$ cat config.mk
export PLATFORM = asap7
export DESIGN_NAME = jstk_spi_ctrl
export DESIGN_NICKNAME = d
export VERILOG_FILES = /design/src/rtl/jstk_pkg.sv /design/src/rtl/jstk_spi_byte.sv /design/src/rtl/jstk_spi_ctrl.sv
export SDC_FILE = /design/constraint.sdc
export NUM_CORES = 1
export LEC_CHECK = 0
export BUFFER_PORTS_ARGS = -buffer_cell BUFx2_ASAP7_75t_R
export CORE_ASPECT_RATIO = 2
export CORE_MARGIN = 2.5
export CORE_UTILIZATION = 40
export CORNER = BC
export CTS_CLUSTER_SIZE = 25
export DETAILED_ROUTE_END_ITERATION = 12
export PLACE_DENSITY = 0.57
export REMOVE_ABC_BUFFERS = 1
export SLEW_MARGIN = 20
export SYNTH_ARGS = -nofsm -noshare
export SYNTH_HDL_FRONTEND = slang
export SYNTH_HIERARCHICAL = 1
export SYNTH_MINIMUM_KEEP_SIZE = 0
export SYNTH_SLANG_ARGS = --single-unit
$ cat constraint.sdc
# times in ps, capacitances in fF
create_clock -name CLK -period 432 [get_ports CLK]
set_clock_uncertainty 10 [all_clocks]
set_input_delay 0 -clock CLK [delete_from_list [all_inputs] [get_ports CLK]]
set_output_delay 0 -clock CLK [all_outputs]
set_load 2 [all_outputs]
$ cat src/rtl/jstk_pkg.sv
// Shared types and constants for the PmodJSTK SPI controller.
package jstk_pkg;

  typedef enum logic [2:0] {
    IDLE,
    SS_SETUP,
    SHIFT,
    BYTE_GAP,
    FINISH
  } jstk_state_e;

  localparam int         NUM_BYTES  = 5;
  localparam logic [5:0] CMD_PREFIX = 6'b100000;

  // Byte positions within a transfer, in wire order (b0 first).
  localparam int X_LO_IDX = 0;
  localparam int X_HI_IDX = 1;
  localparam int Y_LO_IDX = 2;
  localparam int Y_HI_IDX = 3;
  localparam int BTN_IDX  = 4;

  // The receive buffer is packed with b0 in the top slot so it maps straight onto DOUT.
  function automatic int slot_of(input int idx);
    return NUM_BYTES - 1 - idx;
  endfunction

  function automatic int cnt_w(input int n);
    return (n > 1) ? $clog2(n) : 1;
  endfunction

endpackage

$ cat src/rtl/jstk_spi_byte.sv
// 8-bit SPI mode-0 shift engine: runs while en is high, pulses done on the 8th SCLK fall.
module jstk_spi_byte
  import jstk_pkg::*;
#(
  parameter int CLKS_PER_HALF = 750
) (
  input  logic       CLK,
  input  logic       RESET_N,
  input  logic       en,
  input  logic       load,
  input  logic [7:0] load_data,
  input  logic       miso,
  output logic       sclk,
  output logic       mosi,
  output logic       done,
  output logic [7:0] rx
);

  localparam int            HW        = cnt_w(CLKS_PER_HALF);
  localparam logic [HW-1:0] HALF_LAST = HW'(CLKS_PER_HALF - 1);

  logic [HW-1:0] half_cnt;
  logic [2:0]    bit_cnt;
  logic [7:0]    tx;
  logic          tick, fall;

  assign tick = en && (half_cnt == HALF_LAST);
  assign fall = tick && sclk;
  assign done = fall && (bit_cnt == 3'd7);
  assign mosi = tx[7];

  always_ff @(posedge CLK or negedge RESET_N) begin
    if (!RESET_N) begin
      half_cnt <= '0;
      bit_cnt  <= '0;
      sclk     <= 1'b0;
      rx       <= '0;
      tx       <= '0;
    end else begin
      if (!en) begin
        half_cnt <= '0;
        bit_cnt  <= '0;
        sclk     <= 1'b0;
      end else if (tick) begin
        half_cnt <= '0;
        sclk     <= ~sclk;
        if (sclk) bit_cnt <= bit_cnt + 1'b1;
        else      rx      <= {rx[6:0], miso};
      end else begin
        half_cnt <= half_cnt + 1'b1;
      end

      // A load on the last fall takes priority over the shift for the next byte.
      if (load)              tx <= load_data;
      else if (fall && !done) tx <= {tx[6:0], 1'b0};
    end
  end

endmodule

$ cat src/rtl/jstk_spi_ctrl.sv
// PmodJSTK SPI master: one 5-byte transfer per SNDREC rising edge, results held until the next DONE.
module jstk_spi_ctrl
  import jstk_pkg::*;
#(
  parameter int CLKS_PER_HALF = 750,
  parameter int SS_SETUP_CYC  = 1500,
  parameter int BYTE_GAP_CYC  = 1000
) (
  input  logic        CLK,
  input  logic        RESET_N,
  input  logic        SNDREC,
  input  logic [1:0]  LED,
  input  logic        MISO,
  output logic        SS,
  output logic        SCLK,
  output logic        MOSI,
  output logic        BUSY,
  output logic        DONE,
  output logic [39:0] DOUT,
  output logic [9:0]  X_POS,
  output logic [9:0]  Y_POS,
  output logic [2:0]  BUTTONS
);

  localparam int            WMAX       = (SS_SETUP_CYC > BYTE_GAP_CYC) ? SS_SETUP_CYC : BYTE_GAP_CYC;
  localparam int            WW         = cnt_w(WMAX);
  localparam logic [WW-1:0] SETUP_LAST = WW'(SS_SETUP_CYC - 1);
  localparam logic [WW-1:0] GAP_LAST   = WW'(BYTE_GAP_CYC - 1);
  localparam int            BW         = cnt_w(NUM_BYTES);
  localparam logic [BW-1:0] LAST_BYTE  = BW'(NUM_BYTES - 1);
  localparam int            XL = slot_of(X_LO_IDX);
  localparam int            XH = slot_of(X_HI_IDX);
  localparam int            YL = slot_of(Y_LO_IDX);
  localparam int            YH = slot_of(Y_HI_IDX);
  localparam int            BT = slot_of(BTN_IDX);

  jstk_state_e               state, state_nxt;
  logic                      sndrec_q, start, wait_end, byte_done, last_byte, load;
  logic [7:0]                load_data, rx_byte;
  logic [WW-1:0]             wait_cnt;
  logic [BW-1:0]             byte_cnt;
  logic [NUM_BYTES-1:0][7:0] rx_buf;

  assign start     = SNDREC && !sndrec_q && (state == IDLE);
  assign last_byte = (byte_cnt == LAST_BYTE);
  assign wait_end  = ((state == SS_SETUP) && (wait_cnt == SETUP_LAST)) ||
                     ((state == BYTE_GAP) && (wait_cnt == GAP_LAST));
  assign load      = start || byte_done;
  assign load_data = start ? {CMD_PREFIX, LED} : 8'h00;

  jstk_spi_byte #(.CLKS_PER_HALF(CLKS_PER_HALF)) u_byte (
    .CLK       (CLK),
    .RESET_N   (RESET_N),
    .en        (state == SHIFT),
    .load      (load),
    .load_data (load_data),
    .miso      (MISO),
    .sclk      (SCLK),
    .mosi      (MOSI),
    .done      (byte_done),
    .rx        (rx_byte)
  );

  always_ff @(posedge CLK or negedge RESET_N) begin
    if (!RESET_N) state <= IDLE;
    else          state <= state_nxt;
  end

  always_comb begin
    state_nxt = state;
    case (state)
      IDLE:     if (start)     state_nxt = SS_SETUP;
      SS_SETUP: if (wait_end)  state_nxt = SHIFT;
      SHIFT:    if (byte_done) state_nxt = last_byte ? FINISH : BYTE_GAP;
      BYTE_GAP: if (wait_end)  state_nxt = SHIFT;
      FINISH:                  state_nxt = IDLE;
      default:                 state_nxt = IDLE;
    endcase
  end

  always_ff @(posedge CLK or negedge RESET_N) begin
    if (!RESET_N) begin
      sndrec_q <= 1'b0;
      SS       <= 1'b1;
      BUSY     <= 1'b0;
      DONE     <= 1'b0;
      wait_cnt <= '0;
      byte_cnt <= '0;
      rx_buf   <= '0;
      DOUT     <= '0;
      X_POS    <= '0;
      Y_POS    <= '0;
      BUTTONS  <= '0;
    end else begin
      sndrec_q <= SNDREC;
      DONE     <= 1'b0;

      if (state_nxt != state)                         wait_cnt <= '0;
      else if ((state == SS_SETUP) || (state == BYTE_GAP)) wait_cnt <= wait_cnt + 1'b1;

      if (start) begin
        SS       <= 1'b0;
        BUSY     <= 1'b1;
        byte_cnt <= '0;
      end

      if (byte_done) begin
        rx_buf[LAST_BYTE - byte_cnt] <= rx_byte;
        if (!last_byte) byte_cnt <= byte_cnt + 1'b1;
      end

      // All outputs switch together so consumers never see a mix of old and new samples.
      if (state == FINISH) begin
        SS      <= 1'b1;
        BUSY    <= 1'b0;
        DONE    <= 1'b1;
        DOUT    <= rx_buf;
        X_POS   <= {rx_buf[XH][1:0], rx_buf[XL]};
        Y_POS   <= {rx_buf[YH][1:0], rx_buf[YL]};
        BUTTONS <= rx_buf[BT][2:0];
      end
    end
  end

endmodule

==> results.ini, run 1 <==
[sta]
hold_viol_final = 0
finalSetupViolations = 0
post-route-min-period_ps = 364
finalSetupTns_ps = 0
grt_setup_unrepaired = false
slew_headroom = 0.511
slew_violations = 0
worst_slack_ps = 67.7
tightest_slew_ps = 156
clock.fmax_mhz = 2750
min_period_over_period = 0.843

[setup_path]
crit_fanout = 15
cp.arrival_ps = 402
reg2reg_depth = 13
path_class = reg -> reg
cp_data_required_time_ps = 470
worst_setup_path_start_kind = flip-flop
cp-end-kind = flip-flop

[routing]
wl_m2_um = 636
totalWireLength_um = 1790
m3_length_um = 984
wl_per_cell_um = 1.82
drc_errors = 0
via_count = 5793
drt_iter0_drc = 117
ant_nets = 0
wl_m4_um = 132
dr.pass1.iters = 2
avgViaCountPerCell = 5.88

[clock_network]
cts_tree = done
cts_made_buffers = 17
clk_pin_slew_worst_paths_ps = 12
clock_path_buffers = 2
postCtsSetupRepairBufs = 0
cts_hold_buf = 27
cts_num_sinks = 131
clk_latency_ps = 64
h-tree-depth = 4
cts_root_buf = BUFx4

[placement]
dpl_cell_area_um2 = 104
pre_cts_ws_ps = 89.7
hpwl_um = 1300
routabilityCongestion = 0.525
io_buffers = 73

[yosys]
ys_types = 37
synth_cells = 611
yosysTopAreaCellShare = 0.538
yosysWarnings = 33
yosys-top-cells-area = DFFASRHQNx1, OA21x2, NAND2x1
syn_area_per_cell_um2 = 0.151
yosysTopAreaCell = DFFASRHQNx1
ys_seq_elements = 131
synth-seq-area-share = 0.538
netlist_area_um2 = 92.3

[floorplanning]
die_h_um = 26.5
die_area_um2 = 417
rows = 78
die_w_um = 15.7
core_area_um2 = 225
ios = 74
start_util = 0.410

[grt]
grt_pass1_vias = 5548
grt_pass1_wl_um = 2850
track_usage = 0.0533
grt_start_max_net_pins = 79
gr-total-overflow = 0

[layout]
fillers = 1168
drive_above_1_share = 0.318
fin_area_um2 = 112
final_nets = 823
final_util = 0.498
multi_input_area_um2 = 34.2
syn_to_final_growth_pct = 21.5
num_antenna_cells = 0
regArea_um2 = 49.7

[run_status]
status = finished, final reports clean

[pwr]
power_density_mw_per_mm2 = 8840
finalPower_uw = 991
cellLeakagePower_uw = 0.0563
irDropWorstVdd_mv = 6.70

[hold_path]
hold_class = in -> async

[flow_run]
cap_violations = 0

## cell families after synthesis
| family | synth area share |
|---|---|
| AO/OA/AOI/OAI | 0.158 |
| buffers and inverters | 0.0899 |
| AND/OR/NAND/NOR | 0.201 |
| flip-flops | 0.538 |
| XOR/XNOR | 0.0122 |
| other | 0.00142 |
## routing by layer
metal / GRT usage / up-vias / part of all wire
M7: 0 / - / 0
M6: 0 / 0 / 0
M5: 0.0153 / 0 / 0.021
M4: 0.0214 / 46 / 0.074
M3: 0.119 / 224 / 0.55
M2: 0.102 / 3281 / 0.36
M1: - / 2242 / -
## synthesized netlist by cell type (all sizes together)
cell and instances:
XNOR2 4, OR3 11, OR2 8, NOR3 1
OR5 7, TIELO 1, INV 87, AO22 1
OA211 5, OA21 60, AO211 7, AND5 7
OAI21 7, NAND2 56, AND2 16, DFFASRHQN 131
AND3 20, AO21 54, AOI21 1, BUF 54
NOR2 46, OR4 15, XOR2 3, AND4 5
TIEHI 2, OA31 2
## flip-flops by register name (all words and copies together) (netlist names)
register / flops
BUSY: 1
DONE: 1
DOUT: 39
SS: 1
X_POS: 1
byte_cnt: 3
rx_buf: 40
sndrec_q: 1
state: 3
u_byte/bit_cnt: 3
u_byte/half_cnt: 10
u_byte/rx: 8
u_byte/sclk: 1
u_byte/tx: 8
wait_cnt: 11
## through the flow
stage,cells,hold WS [ps]
3_3_place_gp,927,-6.91
2_1_floorplan,690,-35.8
6_report,986,4.97
3_5_place_dp,927,-6.98
5_1_grt,986,5.01
4_1_cts,986,6.46
## worst max-delay path, stage by stage, from the launching register on
cell	delay, ps
DFFASRHQNx1	55
INVx1	21
AND3x1	23
INVx1	11
OR4x2	49
OR3x1	27
INVx1	30
OR2x2	28
INVx1	22
NAND2x1	20
OAI21x1	10
BUFx2	15
OAI21x1	8
BUFx2	15
## area by class of cell
| type | instances | share of cell area |
|---|---|---|
| clock inverter | 5 | 0.00364 |
| timing repair buffer | 108 | 0.0728 |
| multi-input combinational | 336 | 0.305 |
| inverter | 87 | 0.0356 |
| tap | 156 | 0.0406 |
| clock buffer | 27 | 0.0463 |
| sequential | 131 | 0.443 |
| tie | 136 | 0.0531 |
## cell usage in the layout, fill, tap and decap left out, drive strengths merged, types with 2 or more instances in the layout
cell / instances
DFFASRHQN: 131
TIELO: 5
OR5: 7
AND5: 7
XOR2: 3
OA31: 2
TIEHI: 131
AND4: 5
OR4: 15
AO21: 54
BUF: 135
OA21: 60
NOR2: 46
NAND2: 56
OAI21: 7
AND2: 16
AND3: 20
OA211: 5
AO211: 7
OR2: 8
OR3: 11
XNOR2: 4
INV: 92
## worst paths after layout
| path | slack, ps | endpoint | from |
|---|---|---|---|
| worst max-delay path | 68 | u_byte/tx[1]$_DFFE_PN0P_ | state[1]$_DFF_PN0_ |
| max in group asynchronous | 343 | SS$_DFFE_PN1P_ | RESET_N |
| worst max register to register | 68 | u_byte/tx[1]$_DFFE_PN0P_ | state[1]$_DFF_PN0_ |
| min in group CLK | 9 | u_byte/rx[0]$_DFFE_PN0P_ | MISO |
| worst min-delay path | 5 | rx_buf[16]$_DFFE_PN0P_ | RESET_N |
| worst min register to register | 38 | DOUT[27]$_DFFE_PN0P_ | rx_buf[27]$_DFFE_PN0P_ |
## power breakdown
| group | switching (µW) | total, µW | internal, µW |
|---|---|---|---|
| registers | 23.7 | 331 | 307 |
| clock network | 185 | 522 | 336 |
| logic | 66.8 | 138 | 71.2 |
(Power assumes the default switching activity.)
==> inputs of run 2 (changes only) <==
--- a/config.mk
+++ b/config.mk
@@ -5,6 +5,7 @@
 export SDC_FILE = /design/constraint.sdc
 export NUM_CORES = 1
 export LEC_CHECK = 0
+export ABC_AREA = 1
 export BUFFER_PORTS_ARGS = -buffer_cell BUFx2_ASAP7_75t_R
 export CORE_ASPECT_RATIO = 2
 export CORE_MARGIN = 2.5
==> constraint.sdc (replaced) <==
# times in ps, capacitances in fF
create_clock -name CLK -period 348 [get_ports CLK]
set_clock_uncertainty 10 [all_clocks]
set_input_delay 0 -clock CLK [delete_from_list [all_inputs] [get_ports CLK]]
set_output_delay 0 -clock CLK [all_outputs]
set_load 2 [all_outputs]
==> results.ini, run 2 <==
[setup_path]
worst_setup_path_start_kind = flip-flop
crit_fanout = 16  ; +1
cp-end-kind = flip-flop
reg2reg_depth = 14  ; +1
cp.arrival_ps = 364  ; -38 ps
cp_data_required_time_ps = 390  ; -80 ps
r2r_start = state[1]$_DFF_PN0_
path_class = reg -> reg
reg2reg_slack_ps = 26  ; -42 ps
r2r_end = u_byte/tx[1]$_DFFE_PN0P_

[placement]
post-place-cells = 975  ; +5.2%
io_buffers = 73  ; unchanged
pre_cts_ws_ps = 29.8  ; -59.9 ps
routabilityCongestion = 0.528  ; +0.48%
hpwl_um = 1320  ; +1.9%

[yosys]
synth-main-ff-cell = DFFASRHQNx1
syn_area_per_cell_um2 = 0.148  ; -2.2%
yosysTopAreaCellShare = 0.521  ; -0.0175
yosysTopAreaCell = DFFASRHQNx1
netlist_area_um2 = 95.4  ; +3.4%
synth.top_cells.by_count = DFFASRHQNx1, NOR2x1, AO21x1
yosysWarnings = 33  ; unchanged
synth.most_common_cell = DFFASRHQNx1
ys_types = 35  ; -5.4%
synth-seq-area-share = 0.521  ; -0.0175
yosys-top-cells-area = DFFASRHQNx1, NOR2x1, AO21x1
ys_async_sr_fraction = 1.00  ; unchanged
synth_cells = 646  ; +5.7%
ys_seq_elements = 131  ; unchanged

[run_status]
status = finished, final reports clean

[layout]
top_regs = rx_buf x40, DOUT x39, wait_cnt x11
regArea_um2 = 49.7  ; unchanged
fillers = 1237  ; +5.9%
drive_above_1_share = 0.268  ; -0.0497
largest-register = rx_buf
largest_register_ffs = 40  ; unchanged
syn_to_final_growth_pct = 23.4
stdcell_count = 1032  ; +4.7%
mostFrequentLayoutCells = DFFASRHQNx1, TIEHIx1, NOR2x1
num_antenna_cells = 0  ; unchanged
multi_input_area_um2 = 37.4  ; +9.3%
final_nets = 865  ; +5.1%

[floorplanning]
rows = 80  ; +2.6%
die_h_um = 26.8  ; +1.4%
ios = 74  ; unchanged
start_util = 0.407  ; -0.00296
die_w_um = 15.9  ; +1.1%
core_area_um2 = 234  ; +4.1%
die_area_um2 = 427  ; +2.5%

[routing]
m3_length_um = 965  ; -1.9%
avgViaCountPerCell = 5.60  ; -4.7%
drt_iter0_drc = 102  ; -13%
totalWireLength_um = 1780  ; -0.45%
wl_m4_um = 137  ; +3.8%
ant_nets = 0  ; unchanged
wl_m2_um = 642  ; +0.94%
wl_per_cell_um = 1.73  ; -4.9%
via_count = 5781  ; -0.21%
drc_errors = 0  ; unchanged
dr.pass1.iters = 3  ; +1

[pwr]
clkPwrFrac = 0.704  ; +0.177
p_sw_uw = 298  ; +8.0%
pwr-share-seq = 0.263  ; -0.071
cellLeakagePower_uw = 0.0586  ; +4.2%
p_int_uw = 941  ; +32%
power_density_mw_per_mm2 = 10500  ; +19%
swShare = 0.241  ; -0.0380
irDropWorstVdd_mv = 7.17  ; +7.0%
p_comb_frac = 0.033  ; -0.106

[hold_path]
worstHoldStart = LED[1]
min_path_cells = 8
min_to = u_byte/tx[1]$_DFFE_PN0P_
hold_class = in -> reg

[sta]
hold_viol_final = 0  ; unchanged
tightest_slew_ps = 168  ; +11.6 ps
slew_violations = 0  ; unchanged
slew_headroom = 0.475  ; -0.0361
worst_slack_ps = 25.9  ; -41.8 ps
clock.fmax_mhz = 3100  ; +13%
finalSetupViolations = 0  ; unchanged
grt_setup_unrepaired = false
min_period_over_period = 0.926  ; +0.0823
post-route-min-period_ps = 322  ; -42.2 ps
finalSetupTns_ps = 0  ; unchanged

[clock_network]
postCtsSetupRepairBufs = 0  ; unchanged
clk_pin_slew_worst_paths_ps = 9  ; -3 ps
clk_latency_ps = 61  ; -3 ps
cts_made_buffers = 17  ; unchanged
cts_hold_buf = 23  ; -15%
cts_root_buf = BUFx8
cts_tree = done
clock_path_buffers = 2  ; unchanged
h-tree-depth = 4  ; unchanged
cts_num_sinks = 131  ; unchanged
cts_resized = 0

[grt]
grt_pass1_vias = 5629  ; +1.5%
gr-total-overflow = 0  ; unchanged
track_usage = 0.0529  ; -0.000375
grt_pass1_wl_um = 2920  ; +2.3%
grt_start_max_net_pins = 59  ; -25%

[flow_run]
cap_violations = 0  ; unchanged

==> run 2: final cells by class <==
class	instances	area share
inverter	93	0.0364
sequential	131	0.422
timing repair buffer	107	0.0685
clock buffer	28	0.0627
tie	136	0.0505
tap	160	0.0396
clock inverter	4	0.00285
multi-input combinational	373	0.318
==> run 2: kinds of logic (layout without fill, tap and decap cells) <==
kind of cell | count (synthesis) | in the layout | synth area share
other cells | 3 | 136 | 0.00138
xor+xnor | 7 | 7 | 0.0118
flops | 131 | 131 | 0.521
simple gates | 234 | 234 | 0.248
compound gates | 132 | 132 | 0.132
buf+inv | 139 | 232 | 0.0861
==> run 2: worst max-delay path, stage by stage (launching register included) <==
cell and delay, ps:
DFFASRHQNx1 55, INVx2 12, AND3x1 27, INVx3 8
NOR2x1 12, NAND2x2 10, NOR3x2 20, AND3x1 34
INVx1 17, NAND2x1 17, BUFx3 28, NOR2x1 17
AO21x1 20, AOI21x1 13, NOR2x2 10
==> run 2: power by group through the flow <==
stage | Sequential (µW) | Clock (µW) | Combinational, µW
after floorplan | 332 | 0 | 20.7
after global placement | 332 | 0 | 34.9
after detailed placement | 332 | 0 | 35.3
after CTS | 326 | 882 | 40.1
after global routing | 326 | 901 | 44.4
final | 326 | 872 | 41.0
==> run 2: stage by stage <==
step                      utilization  cell area [µm²]  hold WS [ps]  total power (µW)
after floorplan                     -             97.3         -35.8               353
after global placement          0.461              108         -7.31               367
after detailed placement        0.461              108         -7.09               368
after CTS                       0.501              118         0.256              1250
after global routing            0.502              118          6.83              1270
final                           0.502              118          7.66              1240
==> run 2: how the worst max path moves through the flow <==
stage / from / to / slack [ps] / depth (start not counted)
6_report: state[1]$_DFF_PN0_ / u_byte/tx[1]$_DFFE_PN0P_ / 26 / 14
5_1_grt: state[1]$_DFF_PN0_ / u_byte/tx[1]$_DFFE_PN0P_ / 12 / 14
4_1_cts: state[1]$_DFF_PN0_ / wait_cnt[0]$_DFFE_PN0P_ / 29 / 12
3_5_place_dp: state[1]$_DFF_PN0_ / u_byte/tx[1]$_DFFE_PN0P_ / 30 / 14
3_3_place_gp: state[1]$_DFF_PN0_ / u_byte/tx[1]$_DFFE_PN0P_ / 34 / 14
2_1_floorplan: state[1]$_DFF_PN0_ / u_byte/tx[1]$_DFFE_PN0P_ / -19 / 13
==> run 2: routing by layer <==
layer,vias up,GRT usage,part of all wire
M3,224,0.114,0.54
M1,2265,-,-
M2,3251,0.107,0.36
M7,-,0,0
M4,41,0.0214,0.077
M6,0,0,0
M5,0,0.0133,0.021
==> inputs of run 3 (changes only) <==
--- a/config.mk
+++ b/config.mk
@@ -9,11 +9,11 @@
 export BUFFER_PORTS_ARGS = -buffer_cell BUFx2_ASAP7_75t_R
 export CORE_ASPECT_RATIO = 2
 export CORE_MARGIN = 2.5
-export CORE_UTILIZATION = 40
+export CORE_UTILIZATION = 60
 export CORNER = BC
 export CTS_CLUSTER_SIZE = 25
 export DETAILED_ROUTE_END_ITERATION = 12
-export PLACE_DENSITY = 0.57
+export PLACE_DENSITY = 0.79
 export REMOVE_ABC_BUFFERS = 1
 export SLEW_MARGIN = 20
 export SYNTH_ARGS = -nofsm -noshare
==> results.ini, run 3 (same netlist as run 2, synthesis figures left out) <==
[layout]
largest-register = rx_buf
final_util = 0.738  ; +0.236
drive_above_1_share = 0.270  ; +0.00167
mostFrequentLayoutCells = DFFASRHQNx1, TIEHIx1, NOR2x1
fin_area_um2 = 115  ; -2.6%
largest_register_ffs = 40  ; unchanged
final_nets = 869  ; +0.46%
num_antenna_cells = 0  ; unchanged
top_regs = rx_buf x40, DOUT x39, wait_cnt x11
syn_to_final_growth_pct = 20.2

[setup_path]
worst_setup_path_start_kind = flip-flop
r2r_start = state[1]$_DFF_PN0_
reg2reg_slack_ps = 16  ; -10 ps
path_class = reg -> reg
cp_cell_sequence = INVx2, AND3x1, INVx3, NOR2x1, NAND2x2, NOR3x2, AND3x1, AND3x1, AO21x1, NOR2x1, NAND2x2, NOR2x2
crit_top_cell = AND3x1
r2r_end = wait_cnt[7]$_DFFE_PN0P_
crit_buf_inv = 2  ; -2
cp_data_required_time_ps = 391  ; +2 ps
cp.arrival_ps = 375  ; +12 ps
cp-end-kind = flip-flop
cp_slowest_cell = DFFASRHQNx1
crit_family = simple AND/OR/NAND/NOR gates
crit_fanout = 11  ; -5
cpPeakStageDelay_ps = 57  ; about the same
reg2reg_depth = 12  ; -2
cp.depth = 12  ; -2

[sta]
hold_viol_final = 0  ; unchanged
clock.fmax_mhz = 3010  ; -3.1%
slew_violations = 0  ; unchanged
finalSetupViolations = 0  ; unchanged
grt_setup_unrepaired = false
post-route-min-period_ps = 332  ; +10.1 ps
min_period_over_period = 0.955  ; +0.0291
slew_headroom = 0.651  ; +0.176
tightest_slew_ps = 112  ; -56.2 ps
holdWs_ps = 5.94  ; -1.73 ps
worst_slack_ps = 15.8  ; -10.1 ps

[grt]
grt_pass1_wl_um = 2810  ; -3.9%
grt_start_max_net_pins = 74  ; +25%
track_usage = 0.0668  ; +0.0139
grt_pass1_vias = 5714  ; +1.5%
gr-total-overflow = 0  ; unchanged

[pwr]
cellLeakagePower_uw = 0.0562  ; -4.1%
clkPwrFrac = 0.603  ; -0.101
power_density_mw_per_mm2 = 8120  ; -23%
irDropWorstVdd_mv = 3.94  ; -45%
p_sw_uw = 259  ; -13%
p_int_uw = 672  ; -29%
pwr-share-seq = 0.349  ; +0.086
swShare = 0.279  ; +0.0380
finalPower_uw = 931  ; -25%
p_comb_frac = 0.048  ; +0.015

[clock_network]
clock_path_buffers = 2  ; unchanged
cts_num_sinks = 131  ; unchanged
clk_pin_slew_worst_paths_ps = 12  ; +3 ps
cts_tree = done
cts_made_buffers = 17  ; unchanged
clk_latency_ps = 62  ; about the same
cts_resized = 0  ; unchanged
h-tree-depth = 4  ; unchanged
cts_root_buf = BUFx4

[placement]
pre_cts_ws_ps = 24.5  ; -5.33 ps
io_buffers = 73  ; unchanged
routabilityCongestion = 0.539  ; +2.1%
dpl_cell_area_um2 = 107  ; -0.81%
hpwl_um = 1300  ; -2.1%

[flow_run]
cap_violations = 0  ; unchanged

[floorplanning]
start_util = 0.614  ; +0.207
ios = 74  ; unchanged
core_area_um2 = 155  ; -34%
die_h_um = 22.8  ; -15%
die_area_um2 = 318  ; -26%
rows = 65  ; -19%
die_w_um = 13.9  ; -13%

[routing]
wl_per_cell_um = 1.72  ; -0.44%
totalWireLength_um = 1730  ; -3.1%
via_count = 5913  ; +2.3%
ant_nets = 0  ; unchanged
drt_iter0_drc = 196  ; +92%
dr.pass1.iters = 4  ; +1
drc_errors = 0  ; unchanged
avgViaCountPerCell = 5.89  ; +5.1%

[run_status]
status = finished, final reports clean

[hold_path]
hold_class = in -> async

==> run 3: cell count changes in the layout (fill, tap and decap cells not counted), sizes merged <==
cell | previous run | this run
BUF | 135 | 133
INV | 97 | 101
==> run 3: worst max-delay path by stage <==
stage                        from                  endpoint  slack (ps)
6_report       state[1]$_DFF_PN0_   wait_cnt[7]$_DFFE_PN0P_          16
5_1_grt        state[1]$_DFF_PN0_  wait_cnt[10]$_DFFE_PN0P_           5
4_1_cts        state[1]$_DFF_PN0_   wait_cnt[9]$_DFFE_PN0P_          20
3_5_place_dp   state[1]$_DFF_PN0_   wait_cnt[9]$_DFFE_PN0P_          25
3_3_place_gp   state[1]$_DFF_PN0_   wait_cnt[8]$_DFFE_PN0P_          29
2_1_floorplan  state[1]$_DFF_PN0_  u_byte/tx[1]$_DFFE_PN0P_         -19
==> run 3: through the flow <==
stage	cells	setup TNS (ps)
6_report	1004	0
5_1_grt	1004	0
4_1_cts	1000	0
3_5_place_dp	945	0
3_3_place_gp	945	0
2_1_floorplan	733	-274
==> run 3: what timing repair did <==
item,CTS,global route
endpoints found under the hold margin,82,7
setup endpoints to repair,0,0
setup buffers,0,0
hold buffers,25,2
==> run 3: metal layers <==
metal	wire [µm]	track usage
M2	556	0.125
M3	1000	0.156
M4	121	0.0207
M5	47	0.0186
M6	0	0
M7	1	0
==> run 3: tightest hold or removal path, stage by stage <==
cell   delay, ps
BUFx2         10
BUFx2         12
BUFx2         12
BUFx2         12
BUFx2         11
BUFx2         12
BUFx3         11
BUFx2         21
==> run 3: cell type report <==
| class | instances | area (µm²) |
|---|---|---|
| Clock buffer | 22 | 4.10 |
| Clock inverter | 8 | 0.642 |
| Fill cell | 798 | 40.8 |
| Inverter | 93 | 4.29 |
| Multi-Input combinational cell | 373 | 37.4 |
| Sequential cell | 131 | 49.7 |
| Tap cell | 130 | 3.79 |
| Tie cell | 136 | 5.95 |
| Timing Repair Buffer | 111 | 8.85 |
==> run 3: power by group through the flow <==
| stage | combinational (µW) | sequential [µW] | clock, µW |
|---|---|---|---|
| final | 44.3 | 325 | 562 |
| after global routing | 47.3 | 325 | 585 |
| after CTS | 39.8 | 325 | 568 |
| after detailed placement | 34.8 | 332 | 0 |
| after global placement | 34.4 | 332 | 0 |
| after floorplan | 20.7 | 332 | 0 |
